Note: the PDK is modified. The flow below ran on IHP SG13G2 with a modified .lib file, in which the cells' delays, pin capacitances and power were randomly rescaled. The results are therefore not those of the original IHP SG13G2. The other PDK files (.lef, .gds, wire RC) are unchanged.

$ cat src/rtl/mem_port_arbiter.sv
// Shares one single-port memory between the fetch port (I) and the load/store port (D).
// Define ARB_ROUND_ROBIN_EN to break simultaneous requests round-robin instead of D-first.
module mem_port_arbiter #(
    parameter int ADDR_WIDTH     = 32,
    parameter int DATA_WIDTH     = 32,
    parameter int TIMEOUT_CYCLES = 16
) (
    input  logic                    clk,
    input  logic                    reset_n,

    input  logic                    i_req,
    input  logic [ADDR_WIDTH-1:0]   i_addr,
    output logic                    i_done,
    output logic                    i_err,
    output logic [DATA_WIDTH-1:0]   i_rdata,

    input  logic                    d_req,
    input  logic                    d_we,
    input  logic [ADDR_WIDTH-1:0]   d_addr,
    input  logic [DATA_WIDTH-1:0]   d_wdata,
    input  logic [DATA_WIDTH/8-1:0] d_wstrb,
    output logic                    d_done,
    output logic                    d_err,
    output logic [DATA_WIDTH-1:0]   d_rdata,

    output logic                    mem_req,
    output logic                    mem_we,
    output logic [ADDR_WIDTH-1:0]   mem_addr,
    output logic [DATA_WIDTH-1:0]   mem_wdata,
    output logic [DATA_WIDTH/8-1:0] mem_wstrb,
    input  logic                    mem_ready,
    input  logic [DATA_WIDTH-1:0]   mem_rdata
);

    localparam int STRB_WIDTH = DATA_WIDTH / 8;
    localparam int WD_WIDTH   = (TIMEOUT_CYCLES > 1) ? $clog2(TIMEOUT_CYCLES) : 1;
    localparam logic [WD_WIDTH-1:0] WD_LAST = WD_WIDTH'(TIMEOUT_CYCLES - 1);

    typedef enum logic [1:0] {ST_IDLE, ST_ACCESS, ST_DONE} state_t;
    typedef enum logic [1:0] {OWN_NONE, OWN_I, OWN_D} owner_t;

    state_t              state;
    owner_t              owner;
    logic [WD_WIDTH-1:0] watchdog;
    logic                grant_any;
    logic                grant_d;

`ifdef ARB_ROUND_ROBIN_EN
    logic                rr_last_d;   // 1 = the most recent grant went to port D
`endif

    // NOTE: always_comb assigns every output first so no latch can be inferred.
    always_comb begin
        grant_any = i_req | d_req;
`ifdef ARB_ROUND_ROBIN_EN
        grant_d   = d_req & (~i_req | ~rr_last_d);
`else
        grant_d   = d_req;
`endif
    end

    // NOTE: all state is updated with non-blocking assignments so every register
    // sees the pre-edge value of every other register.
    always_ff @(posedge clk) begin
        if (!reset_n) begin
            state     <= ST_IDLE;
            owner     <= OWN_NONE;
            watchdog  <= '0;
`ifdef ARB_ROUND_ROBIN_EN
            rr_last_d <= 1'b1;
`endif
            i_done    <= 1'b0;
            i_err     <= 1'b0;
            i_rdata   <= '0;
            d_done    <= 1'b0;
            d_err     <= 1'b0;
            d_rdata   <= '0;
            mem_req   <= 1'b0;
            mem_we    <= 1'b0;
            mem_addr  <= '0;
            mem_wdata <= '0;
            mem_wstrb <= '0;
        end else begin
            case (state)
                ST_IDLE: begin
                    if (grant_any) begin
                        owner     <= grant_d ? OWN_D : OWN_I;
                        mem_req   <= 1'b1;
                        mem_we    <= grant_d & d_we;
                        mem_addr  <= grant_d ? d_addr  : i_addr;
                        mem_wdata <= grant_d ? d_wdata : '0;
                        mem_wstrb <= grant_d ? d_wstrb : STRB_WIDTH'(0);
                        watchdog  <= '0;
`ifdef ARB_ROUND_ROBIN_EN
                        rr_last_d <= grant_d;
`endif
                        state     <= ST_ACCESS;
                    end
                end

                ST_ACCESS: begin
                    if (mem_ready) begin
                        mem_req <= 1'b0;
                        // Stores return zero data; loads and fetches return memory data.
                        if (owner == OWN_D) begin
                            d_done  <= 1'b1;
                            d_err   <= 1'b0;
                            d_rdata <= mem_we ? '0 : mem_rdata;
                        end else begin
                            i_done  <= 1'b1;
                            i_err   <= 1'b0;
                            i_rdata <= mem_rdata;
                        end
                        state <= ST_DONE;
                    end else if (watchdog == WD_LAST) begin
                        mem_req <= 1'b0;
                        if (owner == OWN_D) begin
                            d_done  <= 1'b1;
                            d_err   <= 1'b1;
                            d_rdata <= '0;
                        end else begin
                            i_done  <= 1'b1;
                            i_err   <= 1'b1;
                            i_rdata <= '0;
                        end
                        state <= ST_DONE;
                    end else begin
                        watchdog <= watchdog + WD_WIDTH'(1);
                    end
                end

                ST_DONE: begin
                    // Requests are deliberately not sampled here: the finishing
                    // requester still holds req for this cycle.
                    i_done <= 1'b0;
                    i_err  <= 1'b0;
                    d_done <= 1'b0;
                    d_err  <= 1'b0;
                    owner  <= OWN_NONE;
                    state  <= ST_IDLE;
                end

                default: begin
                    state <= ST_IDLE;
                    owner <= OWN_NONE;
                end
            endcase
        end
    end

endmodule

$ cat config.mk
export PLATFORM = ihp-sg13g2
export DESIGN_NAME = mem_port_arbiter
export DESIGN_NICKNAME = d
export VERILOG_FILES = /design/src/rtl/mem_port_arbiter.sv
export SDC_FILE = /design/constraint.sdc
export NUM_CORES = 1
export LEC_CHECK = 0
export ABC_AREA = 1
export BUFFER_PORTS_ARGS = -buffer_cell sg13g2_buf_2
export CAP_MARGIN = 5
export CORE_ASPECT_RATIO = 1.25
export CORE_MARGIN = 20
export CORE_UTILIZATION = 52
export DETAILED_ROUTE_END_ITERATION = 10
export LIB_FILES = /design/modified/sg13g2_stdcell_typ_1p20V_25C.lib
export PLACE_DENSITY = 0.83
export SLEW_MARGIN = 25
export SYNTH_ARGS = -nofsm -noshare
export SYNTH_HDL_FRONTEND = slang
export SYNTH_SLANG_ARGS = --single-unit
$ cat constraint.sdc
create_clock -name clk -period 1 [get_ports clk]
set_input_delay 0.1 -clock clk [delete_from_list [all_inputs] [get_ports clk]]
set_output_delay 0.1 -clock clk [all_outputs]
set_load 0.005 [all_outputs]
$ cat ihp-sg13g2_excerpts/config.mk
# From ihp-sg13g2/config.mk (excerpt)
# The design's config.mk overrides what is set with ?=.
export DONT_USE_CELLS += \
sg13g2_lgcp_1 \
sg13g2_sighold \
sg13g2_slgcp_1 \
sg13g2_dfrbp_2
export CORE_MARGIN ?= 17.5
export PLACE_DENSITY ?= 0.65
export MIN_ROUTING_LAYER    ?= Metal2
export MAX_ROUTING_LAYER    ?= Metal5
$ cat ihp-sg13g2_excerpts/tech.lef
# From ihp-sg13g2/lef/sg13g2_tech.lef (excerpt)
LAYER Metal1
  TYPE ROUTING ;
  DIRECTION HORIZONTAL ;
  PITCH 0.42 ;
  WIDTH 0.16 ;
END Metal1
LAYER Metal2
  TYPE ROUTING ;
  DIRECTION VERTICAL ;
  PITCH 0.48 ;
  WIDTH 0.20 ;
END Metal2
LAYER Metal3
  TYPE ROUTING ;
  DIRECTION HORIZONTAL ;
  PITCH 0.42 ;
  WIDTH 0.20 ;
END Metal3
LAYER Metal4
  TYPE ROUTING ;
  DIRECTION VERTICAL ;
  PITCH 0.48 ;
  WIDTH 0.20 ;
END Metal4
LAYER Metal5
  TYPE ROUTING ;
  DIRECTION HORIZONTAL ;
  PITCH 0.42 ;
  WIDTH 0.20 ;
END Metal5
# From ihp-sg13g2/lef/sg13g2_stdcell.lef (excerpt)
SITE CoreSite
  CLASS CORE ;
  SIZE 0.48 BY 3.78 ;
END CoreSite
$ cat ihp-sg13g2_excerpts/setRC.tcl
# From ihp-sg13g2/setRC.tcl (excerpt)
# Resistance in kohm and capacitance in pF, per um of wire. Final timing uses extracted values instead.
set_layer_rc -layer Metal2 -resistance 2.53519E-03 -capacitance 1.69121E-04
set_layer_rc -layer Metal3 -resistance 1.54329E-03 -capacitance 1.82832E-04
set_layer_rc -layer Metal4 -resistance 6.31424E-04 -capacitance 1.66454E-04
set_layer_rc -layer Metal5 -resistance 6.84051E-04 -capacitance 8.57431E-05
set_wire_rc -signal -resistance 2.07259E-03 -capacitance 1.73072E-04
set_wire_rc -clock -resistance 2.48603E-03 -capacitance 1.44812E-04
$ cat ihp-sg13g2_excerpts/modified/cells.lib
/* Modified .lib (not the original IHP SG13G2 values) */
/* An excerpt, not the whole library; the values are the modified ones that the flow read. It holds,
   for a selection of cell families, the type with the most total area after synthesis (run 1). It
   also covers part of the worst setup path after synthesis (run 1). Some of that path's arcs have
   their delay table, with only the index points near the path's slews and loads. Further tables are
   examples, with their first few index points only. Everything else is left out. */
/* /design/modified/sg13g2_stdcell_typ_1p20V_25C.lib (modified) */
library (sg13g2_stdcell_typ_1p20V_25C) {
  delay_model : table_lookup;
  capacitive_load_unit (1,pf);
  leakage_power_unit : "1pW";
  time_unit : "1ns";
  voltage_unit : "1V";
  nom_voltage : 1.2;
  power_lut_template (POWER_7x7ds1) {
    variable_1 : input_transition_time;
    variable_2 : total_output_net_capacitance;
  }
  lu_table_template (TIMING_DELAY_7x7ds1) {
    variable_1 : input_net_transition;
    variable_2 : total_output_net_capacitance;
  }
  power_lut_template (passive_POWER_7x1ds1) {
    variable_1 : input_transition_time;
  }
  cell (sg13g2_a21oi_1) {
    area : 9.072;
    cell_leakage_power : 77.8444;
    pin (Y) {
      direction : "output";
      function : "!((A1*A2)+B1)";
      timing () {
        related_pin : "A1";
        timing_sense : negative_unate;
        timing_type : combinational;
        cell_rise (TIMING_DELAY_7x7ds1) {
          index_1 ("0.0186, 0.0966");
          index_2 ("0.001, 0.0234");
          values ( \
            "0.0408119, 0.155472", \
            "0.0632036, 0.183711" \
          );
        }
      }
    }
    pin (A1) {
      direction : "input";
      capacitance : 0.00334545;
    }
    pin (A2) {
      direction : "input";
      capacitance : 0.00338493;
    }
    pin (B1) {
      direction : "input";
      capacitance : 0.0031949;
    }
  }
  cell (sg13g2_buf_2) {
    area : 9.072;
    cell_leakage_power : 199.7;
    pin (X) {
      direction : "output";
      function : "A";
    }
    pin (A) {
      direction : "input";
      capacitance : 0.00238353;
    }
  }
  cell (sg13g2_buf_8) {
    area : 23.5872;
    pin (X) {
      direction : "output";
      function : "A";
      timing () {
        related_pin : "A";
        timing_sense : positive_unate;
        timing_type : combinational;
        cell_rise (TIMING_DELAY_7x7ds1) {
          index_1 ("0.0186, 0.0966");
          index_2 ("0.001, 0.1872, 0.312");
          values ( \
            "0.0608987, 0.140295, 0.18811", \
            "0.10211, 0.182788, 0.23044" \
          );
        }
      }
    }
    pin (A) {
      direction : "input";
      capacitance : 0.00779486;
    }
  }
  cell (sg13g2_dfrbpq_1) {
    area : 48.9888;
    cell_leakage_power : 566.673;
    pin (Q) {
      direction : "output";
      function : "IQ";
      timing () {
        related_pin : "CLK";
        timing_sense : non_unate;
        timing_type : rising_edge;
        cell_rise (TIMING_DELAY_7x7ds1) {
          index_1 ("0.0186, 0.0966");
          index_2 ("0.001, 0.0234");
          values ( \
            "0.146933, 0.208263", \
            "0.18225, 0.24412" \
          );
        }
      }
    }
    pin (CLK) {
      direction : "input";
      capacitance : 0.00235423;
      internal_power () {
        rise_power (passive_POWER_7x1ds1) {
          index_1 ("0.0186, 0.0966");
          values ( \
            "0.0165702, 0.0159907" \
          );
        }
      }
    }
    pin (D) {
      direction : "input";
      capacitance : 0.00120668;
    }
    pin (RESET_B) {
      direction : "input";
      capacitance : 0.00432366;
    }
    ff (IQ,IQN) {
      clear : "RESET_B'";
      clocked_on : "CLK";
      next_state : "D";
    }
  }
  cell (sg13g2_inv_1) {
    area : 5.4432;
    cell_leakage_power : 52.2927;
    pin (Y) {
      direction : "output";
      function : "!(A)";
      timing () {
        related_pin : "A";
        timing_sense : negative_unate;
        timing_type : combinational;
        cell_rise (TIMING_DELAY_7x7ds1) {
          index_1 ("0.0186, 0.0966, 0.174");
          index_2 ("0.001, 0.0234, 0.039");
          values ( \
            "0.0220042, 0.0908397, 0.137107", \
            "0.0426217, 0.136296, 0.184406", \
            "0.0529215, 0.172302, 0.226024" \
          );
        }
      }
    }
    pin (A) {
      direction : "input";
      capacitance : 0.00309685;
    }
  }
  cell (sg13g2_nand2_1) {
    area : 7.2576;
    cell_leakage_power : 83.683;
    pin (Y) {
      direction : "output";
      function : "!(A*B)";
      internal_power () {
        related_pin : "B";
        rise_power (POWER_7x7ds1) {
          index_1 ("0.0186, 0.0966");
          index_2 ("0.001, 0.0234, 0.039");
          values ( \
            "0.0031074, 0.00334243, 0.00330312", \
            "0.00286439, 0.00312558, 0.00313386" \
          );
        }
      }
    }
    pin (A) {
      direction : "input";
      capacitance : 0.00265506;
    }
    pin (B) {
      direction : "input";
      capacitance : 0.00273987;
    }
  }
  cell (sg13g2_nand2_2) {
    area : 10.8864;
    pin (Y) {
      direction : "output";
      function : "!(A*B)";
      timing () {
        related_pin : "A";
        timing_sense : negative_unate;
        timing_type : combinational;
        cell_fall (TIMING_DELAY_7x7ds1) {
          index_1 ("0.0186, 0.0966");
          index_2 ("0.001, 0.0468");
          values ( \
            "0.021652, 0.10022", \
            "0.0379581, 0.13251" \
          );
        }
      }
    }
    pin (A) {
      direction : "input";
      capacitance : 0.00514429;
    }
    pin (B) {
      direction : "input";
      capacitance : 0.00525608;
    }
  }
  cell (sg13g2_nor2_1) {
    area : 7.2576;
    cell_leakage_power : 71.3142;
    pin (Y) {
      direction : "output";
      function : "!(A+B)";
      internal_power () {
        related_pin : "B";
        rise_power (POWER_7x7ds1) {
          index_1 ("0.0186, 0.0966");
          index_2 ("0.001, 0.0234, 0.039");
          values ( \
            "0.00315613, 0.00374646, 0.00375", \
            "0.00303827, 0.00338857, 0.00343876" \
          );
        }
      }
    }
    pin (A) {
      direction : "input";
      capacitance : 0.00334475;
    }
    pin (B) {
      direction : "input";
      capacitance : 0.00321097;
    }
  }
  cell (sg13g2_nor2b_1) {
    area : 9.072;
    pin (Y) {
      direction : "output";
      function : "!(A+!B_N)";
      timing () {
        related_pin : "A";
        timing_sense : negative_unate;
        timing_type : combinational;
        cell_rise (TIMING_DELAY_7x7ds1) {
          index_1 ("0.0186, 0.0966");
          index_2 ("0.001, 0.0234, 0.039");
          values ( \
            "0.0247254, 0.117662, 0.180779", \
            "0.0407779, 0.142352, 0.20555" \
          );
        }
      }
    }
    pin (A) {
      direction : "input";
      capacitance : 0.00321583;
    }
    pin (B_N) {
      direction : "input";
      capacitance : 0.00249252;
    }
  }
  cell (sg13g2_o21ai_1) {
    area : 9.072;
    cell_leakage_power : 107.644;
    pin (Y) {
      direction : "output";
      function : "!((A1+A2)*B1)";
      timing () {
        related_pin : "A1";
        timing_sense : negative_unate;
        timing_type : combinational;
        cell_rise (TIMING_DELAY_7x7ds1) {
          index_1 ("0.0186, 0.0966, 0.174");
          index_2 ("0.001, 0.0234");
          values ( \
            "0.0782046, 0.261644", \
            "0.111558, 0.299557", \
            "0.133244, 0.332005" \
          );
        }
      }
    }
    pin (A1) {
      direction : "input";
      capacitance : 0.00293325;
    }
    pin (A2) {
      direction : "input";
      capacitance : 0.00290632;
    }
    pin (B1) {
      direction : "input";
      capacitance : 0.00279238;
    }
  }
  cell (sg13g2_tiehi) {
    area : 7.2576;
    cell_leakage_power : 42.3883;
    pin (L_HI) {
      direction : "output";
      function : "1";
    }
  }
}
(results with the modified .lib)
After elaboration in Yosys (flattened, before gate mapping)

Index checks and enable logic that the tools add are counted.

Logic and storage cells: 88
Register bits: 146

Bitwise gates (word level): 4
Eq/ne operators: 10
Reductions and logical operators: 14
Multiplexer cells: 45
Add/sub/neg operators: 1

Operator list:

| operator            | number |
|---|---|
| $mux 32             | 11 |
| $mux 1              | 17 |
| $mux 4              | 4 |
| $reduce_and 3->1    | 5 |
| $mux 2              | 5 |
| $ne 2x2->1 const B  | 5 |
| $pmux 1 s2          | 5 |
| $pmux 2 s2          | 2 |
| $pmux 4 s2          | 1 |
| $reduce_and 2->1    | 4 |
| $reduce_bool 2->1   | 3 |
| $add 4x1->4 const B | 1 |
| $eq 2x2->1 const B  | 2 |
| $eq 4x4->1 const B  | 1 |
| $reduce_and 4->1    | 1 |
| $ne 3x3->1 const B  | 1 |
| $eq 2x1->1 const B  | 1 |
| $logic_not 2->1     | 1 |
| $not 1->1           | 2 |
| $and 1x1->1         | 1 |
| $or 1x1->1          | 1 |

Logic depth before layout (Yosys ltp)

Gate-level depths: netlist (run 1).

Word-level depth: 5
Depth in mapped cells: 11
Gate-level depth less buffers: 8

Worst setup path after synthesis (run 1)

No wires, ideal clock.

Path kind: register to register
From: register watchdog[0]
To: register d_rdata[10]
Data required time: 0.890 ns
Path buffers: 3
Arrival time: 0.750 ns
Setup time: 0.110 ns
Clock period less this slack: 0.860 ns
Setup slack: 0.140 ns
Stages on the path, launching flop included: 12
Path through: dfrbpq_1 -> nand2_2 -> nor2_2 -> nand2_2 -> nand2_2 -> buf_8 -> nand3_1 -> buf_4 -> buf_16 -> nand2_2 -> nand2_1 -> nor2b_1

Cells in the longest elaborated chain, start to end: 3

RTL lines:

| item                        | RTL line | RTL |
|---|---|---|
| from (decl)                 | 44       | `logic [WD_WIDTH-1:0] watchdog;` |
| from (signal assigned)      | 128      | `watchdog <= watchdog + WD_WIDTH'(1);` |
| $eq 4x4->1                  | 115      | `end else if (watchdog == WD_LAST) begin` |
| $reduce_bool 2->1 (no line) | -        |  |
| $reduce_and 3->1 (no line)  | -        |  |
| to (signal assigned)        | 108      | `d_rdata <= mem_we ? '0 : mem_rdata;` |
| to (decl)                   | 24       | `output logic [DATA_WIDTH-1:0] d_rdata,` |

Every way passes these cells.
A chain may end at the register's enable or synchronous reset.

Worst setup path after layout (run 1)

From: register state[0]
To: register mem_wdata[18]

Cells in the longest elaborated chain, start to end: 2

RTL lines:

| item                       | RTL line | RTL |
|---|---|---|
| from (decl)                | 42       | `state_t state;` |
| from (signal assigned)     | 66       | `state <= ST_IDLE;` |
| from (signal assigned)     | 97       | `state <= ST_ACCESS;` |
| from (signal assigned)     | 114      | `state <= ST_DONE;` |
| $logic_not 2->1            | 84       | `case (state)` |
| $reduce_and 2->1 (no line) | -        |  |
| to (signal assigned)       | 91       | `mem_wdata <= grant_d ? d_wdata : '0;` |
| to (decl)                  | 29       | `output logic [DATA_WIDTH-1:0] mem_wdata,` |

Every way passes these cells.

Use of the excerpt's cells after synthesis (run 1)

Cells by type:

| library cell                  | number | total area (µm²) |
|---|---|---|
| dfrbpq_1                      | 146    | 7152.4 |
| nand2_1                       | 143    | 1037.8 |
| nor2_1                        | 111    | 805.6 |
| nor2b_1                       | 79     | 716.7 |
| a21oi_1                       | 67     | 607.8 |
| nand2_2                       | 40     | 435.5 |
| o21ai_1                       | 32     | 290.3 |
| inv_1                         | 44     | 239.5 |
| buf_2                         | 25     | 226.8 |
| buf_8                         | 7      | 165.1 |
| tiehi                         | 1      | 7.3 |
| types not in the excerpt (12) | 158    | 1669.6 |
| total                         | 853    | 13354.4 |

Slew, load and delay along the worst setup path after synthesis (run 1)

No wires, ideal clock.

Path kind: register to register
Clock arrival at the launching flip-flop: 0.0000 ns

Arcs:

| library cell | timing arc | edges      | input transition (ns) | output load (pF) | cell delay (ns) |
|---|---|---|---|---|---|
| dfrbpq_1     | CLK->Q     | rise->rise | 0.0000                | 0.0144           | 0.1751 |
| nand2_2      | A->Y       | rise->fall | 0.0644                | 0.0122           | 0.0526 |
| nor2_2       | B->Y       | fall->rise | 0.0432                | 0.0114           | 0.0498 |
| nand2_2      | A->Y       | rise->fall | 0.0477                | 0.0051           | 0.0352 |
| nand2_2      | A->Y       | fall->rise | 0.0259                | 0.0079           | 0.0254 |
| buf_8        | A->X       | rise->rise | 0.0252                | 0.0232           | 0.0739 |
| nand3_1      | A->Y       | rise->fall | 0.0276                | 0.0032           | 0.0472 |
| buf_4        | A->X       | fall->fall | 0.0435                | 0.0462           | 0.1154 |
| buf_16       | A->X       | fall->fall | 0.0543                | 0.0506           | 0.0970 |
| nand2_2      | A->Y       | fall->rise | 0.0289                | 0.0027           | 0.0199 |
| nand2_1      | A->Y       | rise->fall | 0.0162                | 0.0031           | 0.0299 |
| nor2b_1      | A->Y       | fall->rise | 0.0344                | 0.0012           | 0.0288 |

Arrival time: 0.7502 ns
Data required time: 0.8904 ns
Setup slack: 0.1402 ns

(results with the modified .lib)
==> reports/metrics.cfg, run 1 <==
[outcome]
status = finished, violations left
violations = fanout limit, setup timing

[clock_tree]
clockBufferDepth = 3
cts_tree = built
clk_pin_slew_ps = 30
numCtsBuffers = 49
cts_max_level = 5
cts.sinks = 146
clock_latency_ps = 390
cts_root_buffer = buf_8

[place]
dpl.hpwl_mm = 26.9
dp.cells = 1331
port_buffers = 275
place.gp.congestion = 0.630

[global_route]
first_global_vias = 8417
overflow = 0
grt_pass1_wl_mm = 63.9
track_usage = 0.143
antenna_found_initial = 0
grt_max_degree = 17

[power_and_ir_drop]
ir_drop_mv = 23.9
power_density_nw_per_um2 = 1090
cellLeakagePower_nw = 433

[floorplanning]
io_pins = 276
nWellTaps = 0
die_w_um = 183
rows = 46
coreArea_um2 = 24900
dieArea_um2 = 40200
start_util = 0.537
chipHeight_um = 219

[timing]
finalHoldViolations = 0
max_slew_margin = 0.904
drv_slew = 0
finalCritPeriodShare = 1.05
worst_pin_slew_ps = 241
fmax_mhz = 952
drv_fanout = 1
setup_viol = 5
setup_slack_ps = -50.0
fin_hold_ws_ps = 26.9
finalCriticalPeriod_ps = 1050
finClkSkew_ps = 6.76
rsz0062_at_grt = yes

[layout]
antenna_cells = 0
drive_above_1_share = 0.300
fin_cells = 1539
syn_to_final_growth_pct = 61.0
nNetsFinal = 1665
fin_util = 0.865

[min_path]
hold_path_class = primary input to flop

[critical_path]
cp_data_required_time_ps = 1270
critPathArrivalTime_ps = 1320
path_class = flop to flop
critPathLaunchType = flop
end_kind = flop
critical_path.max_fanout = 8

[drt]
vias_per_cell = 5.89
drt_pass1_iterations = 4
drc = 0
ant_nets = 0
wire_per_inst_um = 31.2
via_count = 9061
drtIter0Drc = 784
wirelength_mm = 48.1

[synth]
syn_area_per_cell_um2 = 15.7
syn_inst = 853
ys_seq_area_frac = 0.536
ys_warn_count = 1
syn_area_um2 = 13400
synth_top_area_frac = 0.536
yosys_register_bits = 146
netlist_top_cells_area = dfrbpq_1 (54%), nand2_1 (7.8%), nor2_1 (6.0%)
synth.largest_area_cell = dfrbpq_1
synth_cell_types = 23

[run]
maxCapViolations = 0

Yosys cell counts:
cell,instances
a21oi_1,67
a22oi_1,38
buf_1,24
buf_16,2
buf_2,25
buf_4,13
buf_8,7
dfrbpq_1,146
inv_1,44
inv_2,2
inv_4,1
nand2_1,143
nand2_2,40
nand2b_1,1
nand3_1,34
nand4_1,32
nor2_1,111
nor2_2,3
nor2b_1,79
nor3_1,7
nor3_2,1
o21ai_1,32
tiehi,1
power breakdown:
group	internal, W	switching, W	total [W]
combinational	0.00149	0.00113	0.00262
sequential	0.0126	0.000165	0.0127
clock	0.00590	0.00211	0.00801
total	0.0200	0.00340	0.0234
stage by stage:
step                TNS [ps]  power, W  area, µm²  worst slack (ps)
global route            -626    0.0238      21500             -72.2
global placement        -135    0.0146      17200             -39.0
CTS                    -67.4    0.0228      21100             -15.0
finish                  -130    0.0234      21500             -50.0
detailed placement      -799    0.0146      17200             -55.6
floorplan                  0    0.0138      14400               140
path summary, 6_finish.rpt:
path / from / endpoint / slack [ps] / cells after the start
max: state[0] / mem_wdata[18] / -50 / 8
max reg2reg: state[0] / mem_wdata[18] / -50 / 8
min reg2reg: d_rdata[20] / d_rdata[20] / 260 / 2
min: mem_ready / state[1] / 30 / 5
kinds of logic after synthesis:
family,after synthesis,synth area share
compound gates,137,0.0981
other cells,1,0.000543
buf+inv,118,0.0831
simple gates,451,0.283
flops,146,0.536
cell type report:
class                           count  area, µm²
Inverter                           47        265
Sequential cell                   146       7150
Tie cell                          146       1060
Multi-Input combinational cell    588       5110
Timing Repair Buffer              549       6290
Clock buffer                       63       1630
Fill cell                         771       3370
timing repair:
action / in CTS / in global routing
hold buffers: 134 / 0
setup endpoints to repair: 55 / 107
gates cloned: 0 / 0
pin swaps: 0 / 10
setup buffers: 0 / 11
endpoints found under the hold margin: 132 / 0
gates resized for setup: 12 / 64
cell usage in the layout (no fill, tap or decap), drive strengths merged, types with 8 or more instances in the layout:
cell type    count
buf            478
nand2          183
dfrbpq         146
tiehi          146
dlygate4sd3    134
nor2           114
nor2b           79
a21oi           67
inv             47
a22oi           38
nand3           34
o21ai           32
nand4           32
nor3             8
state kept, by name (all words and copies together), names as in the netlist:
signal	cells
i_err	1
mem_wdata	32
i_done	1
mem_addr	32
state	2
watchdog	4
mem_we	1
mem_wstrb	4
d_done	1
owner	2
d_rdata	32
mem_req	1
i_rdata	32
d_err	1
metal layers:
metal | vias to the layer above | wire, µm | track usage
Metal1 | 4117 | - | -
Metal2 | 4215 | 24400 | 0.383
Metal3 | 725 | 18000 | 0.190
Metal4 | 4 | 5610 | 0.0239
Metal5 | - | 22 | 0
critical path, stage by stage (launching register included):
cell and delay [ps]:
dfrbpq_1 160, buf_2 90, nor2_2 40, nor2b_2 120, inv_2 70, buf_4 120
buf_4 110, a22oi_1 140, nor2_1 70
No activity file was read; power rests on OpenSTA's default activity.
==> inputs of run 2 (changes only) <==
--- a/config.mk
+++ b/config.mk
@@ -12,8 +12,9 @@
 export CORE_MARGIN = 20
 export CORE_UTILIZATION = 52
 export DETAILED_ROUTE_END_ITERATION = 10
+export GPL_TIMING_DRIVEN = 0
 export LIB_FILES = /design/modified/sg13g2_stdcell_typ_1p20V_25C.lib
-export PLACE_DENSITY = 0.83
+export PLACE_DENSITY_LB_ADDON = 0.15
 export SLEW_MARGIN = 25
 export SYNTH_ARGS = -nofsm -noshare
 export SYNTH_HDL_FRONTEND = slang
(results with the modified .lib)
==> run 2 against run 1 <==
Net effect: the run still ends with fanout limit, setup timing unresolved; clock power barely moved; core utilization rose by 5.3 points; power rose by 2.3%; sequential power barely moved; die area did not move; global-route usage rose by 1.0 points; critical endpoint is now mem_wstrb[0]; largest power group unchanged.
==> reports/metrics.cfg, run 2 (same netlist as run 1, synthesis figures left out) <==
[outcome]
status = finished, violations left
violations = fanout limit, setup timing

[clock_tree]
cts_tree = built
cts_root_buffer = buf_8
cts_max_level = 5  ; unchanged
clockBufferDepth = 3  ; unchanged
clk_pin_slew_ps = 30  ; about the same
cts.sinks = 146  ; unchanged
numCtsBuffers = 49  ; unchanged
clock_latency_ps = 390  ; about the same

[critical_path]
slowest_delay_ps = 200  ; +40 ps
critical_path.max_fanout = 5  ; -3
cp_data_required_time_ps = 1260  ; about the same
slowest_stage = dfrbpq_2
critPathTopFamily = buffers and inverters
cp_cell_sequence = nor2_2 -> nor2b_2 -> buf_8 -> inv_8 -> buf_16 -> buf_16 -> buf_1 -> a22oi_1 -> nor2_1
critPathLaunchType = flop
r2r_end = mem_wstrb[0]
path_class = flop to flop
path_buf_inv = 5  ; +1
end_kind = flop
critPathArrivalTime_ps = 1380  ; +60 ps
r2r_setup_slack_ps = -120  ; -70 ps
cpMostUsedCell = buf_16
r2r_start = state[1]
reg2reg_depth = 9  ; +1

[drt]
drtIter0Drc = 1187  ; +51%
routed-wl-metal4_mm = 8.69  ; +55%
drc = 0  ; unchanged
wire_per_inst_um = 34.6  ; +11%
wl_metal2_mm = 25.9  ; +6.2%
wirelength_mm = 54.8  ; +14%
ant_nets = 0  ; unchanged
drt_pass1_iterations = 5  ; +1
vias_per_cell = 6.13  ; +4.1%
via_count = 9699  ; +7.0%
wl_metal3_mm = 20.1  ; +11%

[place]
dp_worst_setup_slack_ps = -421  ; -365 ps
dpl.hpwl_mm = 29.5  ; +9.7%
port_buffers = 273  ; -0.73%
place.gp.congestion = 0.625  ; -0.76%
dp.cells = 1337  ; +0.45%

[layout]
nNetsFinal = 1708  ; +2.6%
drive_above_1_share = 0.338  ; +0.0374
fillCellCount = 580  ; -25%
syn_to_final_growth_pct = 70.9
final_cell_mix = buf_2 (317), tiehi (146), dfrbpq_1 (141), dlygate4sd3_1 (133), nand2_1 (125)
fin_cells = 1582  ; +2.8%
final_common_cell = buf_2
fin_util = 0.918  ; +0.0534
antenna_cells = 0  ; unchanged

[min_path]
hold_path_depth = 5  ; unchanged
hold_end = i_rdata[1]
hold_path_class = primary input to flop
worstHoldStart = mem_rdata[1]

[power_and_ir_drop]
total_power_w = 0.0239  ; +2.3%
pwr-share-clk = 0.336  ; -0.007
power_frac_seq = 0.534  ; -0.011
switchingPower_w = 0.00361  ; +6.3%
combinationalPowerShare = 0.130  ; +0.018
switching_share = 0.151  ; +0.00569
ir_drop_mv = 12.8  ; -47%
intPower_w = 0.0203  ; +1.6%
power_density_nw_per_um2 = 1050  ; -3.7%
cellLeakagePower_nw = 424  ; -2.1%

[floorplanning]
die_w_um = 183  ; unchanged
chipHeight_um = 219  ; unchanged
rows = 46  ; unchanged
nWellTaps = 0  ; unchanged
dieArea_um2 = 40200  ; unchanged
coreArea_um2 = 24900  ; unchanged
start_util = 0.537  ; unchanged
io_pins = 276  ; unchanged

[timing]
drv_fanout = 1  ; unchanged
fmax_mhz = 893  ; -6.2%
setup_slack_ps = -120  ; -70.0 ps
max_slew_margin = 0.869  ; -0.0352
rsz0062_at_grt = yes
finalHoldViolations = 0  ; unchanged
finClkSkew_ps = 13.0  ; +6.22 ps
worst_pin_slew_ps = 330  ; +88.2 ps
finalCritPeriodShare = 1.12  ; +0.0700
finalCriticalPeriod_ps = 1120  ; +70.0 ps
setup_viol = 53  ; +48
fin_hold_ws_ps = 22.4  ; -4.43 ps
drv_slew = 0  ; unchanged

[global_route]
first_global_vias = 8830  ; +4.9%
overflow = 0  ; unchanged
track_usage = 0.153  ; +0.0103
antenna_found_initial = 0  ; unchanged
grt_max_degree = 17  ; unchanged
grt_pass1_wl_mm = 68.6  ; +7.2%

[run]
maxCapViolations = 0  ; unchanged

-- run 2: power by group through the flow --
stage | clock network (W) | logic, W | registers (W)
after floorplan | 0 | 0.00101 | 0.0128
after global placement | 0 | 0.00175 | 0.0128
after detailed placement | 0 | 0.00188 | 0.0128
after CTS | 0.00785 | 0.00245 | 0.0127
after global routing | 0.00826 | 0.00325 | 0.0128
final | 0.00803 | 0.00311 | 0.0127
-- run 2: stage by stage --
step                      area, µm²  setup TNS [ps]
after detailed placement      17400          -34980
after floorplan               14400               0
after CTS                     21800           -31.7
after global routing          22800           -3330
after global placement        16900               0
final                         22800           -1170
-- run 2: routing by layer --
layer,track usage,up-vias,share of wire
Metal5,0,-,0.0012
Metal2,0.410,4507,0.47
Metal1,-,4207,-
Metal3,0.207,965,0.37
Metal4,0.0227,20,0.16
-- run 2: area by class of cell --
type / instances / area, µm² / share of cell area
buffer: 68 / 1050 / 0.0462
clock buffer: 63 / 1630 / 0.0714
inverter: 47 / 287 / 0.0126
multi-input combinational: 588 / 5270 / 0.231
sequential: 146 / 7160 / 0.314
tie: 146 / 1060 / 0.0464
timing repair buffer: 524 / 6360 / 0.279
-- run 2: repair_timing --
item,in CTS,in global routing
pin swaps,7,31
endpoints found under the setup margin,130,123
hold endpoints to repair,130,0
setup buffers,21,32
cloned,0,0
resized for setup,76,123
hold buffers,134,0
-- run 2: how the worst max path moves through the flow --
stage / startpoint / end / cells after the start
floorplan: watchdog[0] / d_rdata[10] / 11
global placement: watchdog[0] / i_rdata[7] / 10
detailed placement: state[0] / i_rdata[7] / 10
CTS: state[0] / i_rdata[27] / 10
global route: state[1] / mem_wdata[26] / 10
finish: state[1] / mem_wstrb[0] / 9
-- run 2: worst register-to-register path: cells and delay by family (launching register included) --
family                 cells  stage delay (ps)
and+or+nand+nor            3              250
DFF                        1              200
buffers and inverters      5              420
AOI/OAI and AO/OA          1              150
==> inputs of run 3 (changes only) <==
--- a/config.mk
+++ b/config.mk
@@ -14,7 +14,7 @@
 export DETAILED_ROUTE_END_ITERATION = 10
 export GPL_TIMING_DRIVEN = 0
 export LIB_FILES = /design/modified/sg13g2_stdcell_typ_1p20V_25C.lib
-export PLACE_DENSITY_LB_ADDON = 0.15
+export PLACE_DENSITY = 0.83
 export SLEW_MARGIN = 25
 export SYNTH_ARGS = -nofsm -noshare
 export SYNTH_HDL_FRONTEND = slang
==> constraint.sdc (replaced) <==
create_clock -name clk -period 1 [get_ports clk]
set_input_delay 0.05 -clock clk [delete_from_list [all_inputs] [get_ports clk]]
set_output_delay 0.05 -clock clk [all_outputs]
set_load 0.005 [all_outputs]
(results with the modified .lib)
==> run 3 against run 2 <==
Net effect: the flow still finishes with violations (fanout limit, setup timing); sequential share of layout area is 0.32 points higher; count of clock-buffer cells in the layout stayed put; critical path depth is 1 higher; first-iteration DRC count is 17% lower; worst setup slack better by 14 ps; wire length is 0.74% lower; power is 0.51% lower; non-clock buffer count is 11 lower; largest cell class unchanged; largest power group unchanged.
==> reports/metrics.cfg, run 3 (same netlist as run 1, synthesis figures left out) <==
[critical_path]
critPathArrivalTime_ps = 1380  ; about the same
critical_path.max_fanout = 8  ; +3
cp_data_required_time_ps = 1280  ; +20 ps
end_kind = flop
critPathLaunchType = flop
reg2reg_depth = 10  ; +1
r2r_setup_slack_ps = -110  ; about the same
r2r_end = mem_wdata[13]
r2r_start = state[0]
path_class = flop to flop

[drt]
wire_per_inst_um = 34.6  ; about the same
wl_metal3_mm = 20.2  ; +0.50%
drtIter0Drc = 981  ; -17%
ant_nets = 0  ; unchanged
vias_per_cell = 6.21  ; +1.3%
routed-wl-metal4_mm = 7.98  ; -8.1%
drt_pass1_iterations = 5  ; unchanged
drc = 0  ; unchanged
wl_metal2_mm = 26.1  ; +0.46%
wirelength_mm = 54.4  ; -0.74%
via_count = 9752  ; +0.55%

[timing]
setup-tns-final_ps = -2100  ; -926 ps
finalCritPeriodShare = 1.11  ; -0.0137
drv_fanout = 1  ; unchanged
max_slew_margin = 0.867  ; -0.00183
rsz0062_at_grt = yes
finalCriticalPeriod_ps = 1110  ; -13.7 ps
setup_viol = 76  ; +43%
setup_slack_ps = -106  ; +13.7 ps
finalHoldViolations = 0  ; unchanged
finClkSkew_ps = 17.8  ; +4.83 ps
fmax_mhz = 904  ; +1.2%
worst_pin_slew_ps = 334  ; +4.60 ps
drv_slew = 0  ; unchanged

[outcome]
status = finished, violations left
violations = fanout limit, setup timing

[global_route]
overflow = 0  ; unchanged
grt_pass1_wl_mm = 70.1  ; +2.3%
first_global_vias = 8782  ; -0.54%
grt_max_degree = 17  ; unchanged
track_usage = 0.158  ; +0.00469
antenna_found_initial = 0  ; unchanged

[floorplanning]
rows = 46  ; unchanged
start_util = 0.537  ; unchanged
nWellTaps = 0  ; unchanged
die_w_um = 183  ; unchanged
coreArea_um2 = 24900  ; unchanged
io_pins = 276  ; unchanged
dieArea_um2 = 40200  ; unchanged
chipHeight_um = 219  ; unchanged

[power_and_ir_drop]
cellLeakagePower_nw = 424  ; about the same
power_density_nw_per_um2 = 1050  ; +0.51%
ir_drop_mv = 15.5  ; +21%

[clock_tree]
cts_root_buffer = buf_8
numCtsBuffers = 49  ; unchanged
clockBufferDepth = 3  ; unchanged
cts.sinks = 146  ; unchanged
clk_pin_slew_ps = 30  ; about the same
cts_max_level = 5  ; unchanged
cts_tree = built
clock_latency_ps = 400  ; about the same

[min_path]
hold_path_depth = 6  ; +1
worstHoldStart = mem_ready
hold_path_class = primary input to flop
hold_end = d_rdata[9]

[layout]
nNetsFinal = 1697  ; -0.64%
final_cell_mix = buf_2 (320), tiehi (146), dfrbpq_1 (141), dlygate4sd3_1 (136), nand2_1 (124)
drive_above_1_share = 0.338  ; +0.000454
antenna_cells = 0  ; unchanged
fin_cells = 1571  ; -0.70%
syn_to_final_growth_pct = 69.2
final_common_cell = buf_2

[place]
dp.cells = 1337  ; unchanged
port_buffers = 273  ; unchanged
place.gp.congestion = 0.632  ; +1.1%
dpl.hpwl_mm = 29.3  ; -0.61%

[run]
maxCapViolations = 0  ; unchanged

run 3: cell count changes in the layout (fill, tap and decap cells not counted), sizes merged:
cell	change
buf	-14
dlygate4sd3	+3
run 3: worst max path at each step:
stage / slack [ps] / to / from
after global placement: 20 / i_rdata[4] / watchdog[0]
after detailed placement: -440 / d_rdata[10] / state[0]
after CTS: -10 / d_rdata[28] / state[0]
after floorplan: 140 / d_rdata[10] / watchdog[0]
after global routing: -130 / mem_wdata[30] / state[1]
final: -110 / mem_wdata[13] / state[0]
run 3: what timing repair did:
action	CTS	global route
gates cloned	0	0
endpoints found under the setup margin	130	126
endpoints found under the hold margin	138	0
hold buffers	137	0
resized for setup	81	97
setup buffers	18	20
pin swaps	8	32
run 3: critical path, stage by stage, from the launching register on:
cell      delay [ps]
dfrbpq_2         200
nor2_2            60
nor2b_2           90
buf_8            110
inv_8             30
buf_16            80
buf_16            80
buf_16            80
buf_16            80
a22oi_1          120
nor2_1            60
run 3: where the power goes:
part	total (W)	switching, W	internal (W)
Combinational	0.00299	0.00128	0.00171
Clock	0.00803	0.00212	0.00590
Sequential	0.0128	0.000178	0.0126
Total	0.0238	0.00358	0.0202
run 3: per-stage QoR:
stage	util	power, W	hold slack [ps]	worst slack [ps]	instance area (µm²)
3_3_place_gp	0.679	0.0145	228	18.4	16900
2_1_floorplan	-	0.0138	157	140	14400
5_1_grt	0.909	0.0242	4.03	-133	22600
4_1_cts	0.879	0.0231	0.932	-13.3	21900
6_report	0.909	0.0238	26.4	-106	22600
3_5_place_dp	0.698	0.0147	230	-436	17400
run 3: layout make-up:
class                   instances  area [µm²]
repair buffers                512        6240
flip-flops and latches        146        7160
clock buffers                  63        1630
tie cells                     146        1060
inverters                      47         285
fillers                       627        2270
plain buffers                  69         947
multi-input cells             588        5280
run 3: metal layers:
metal	up-vias	part of all wire	global-route usage
Metal5	-	0.0026	0
Metal4	26	0.15	0.0306
Metal3	956	0.37	0.207
Metal2	4580	0.48	0.423
Metal1	4190	-	-
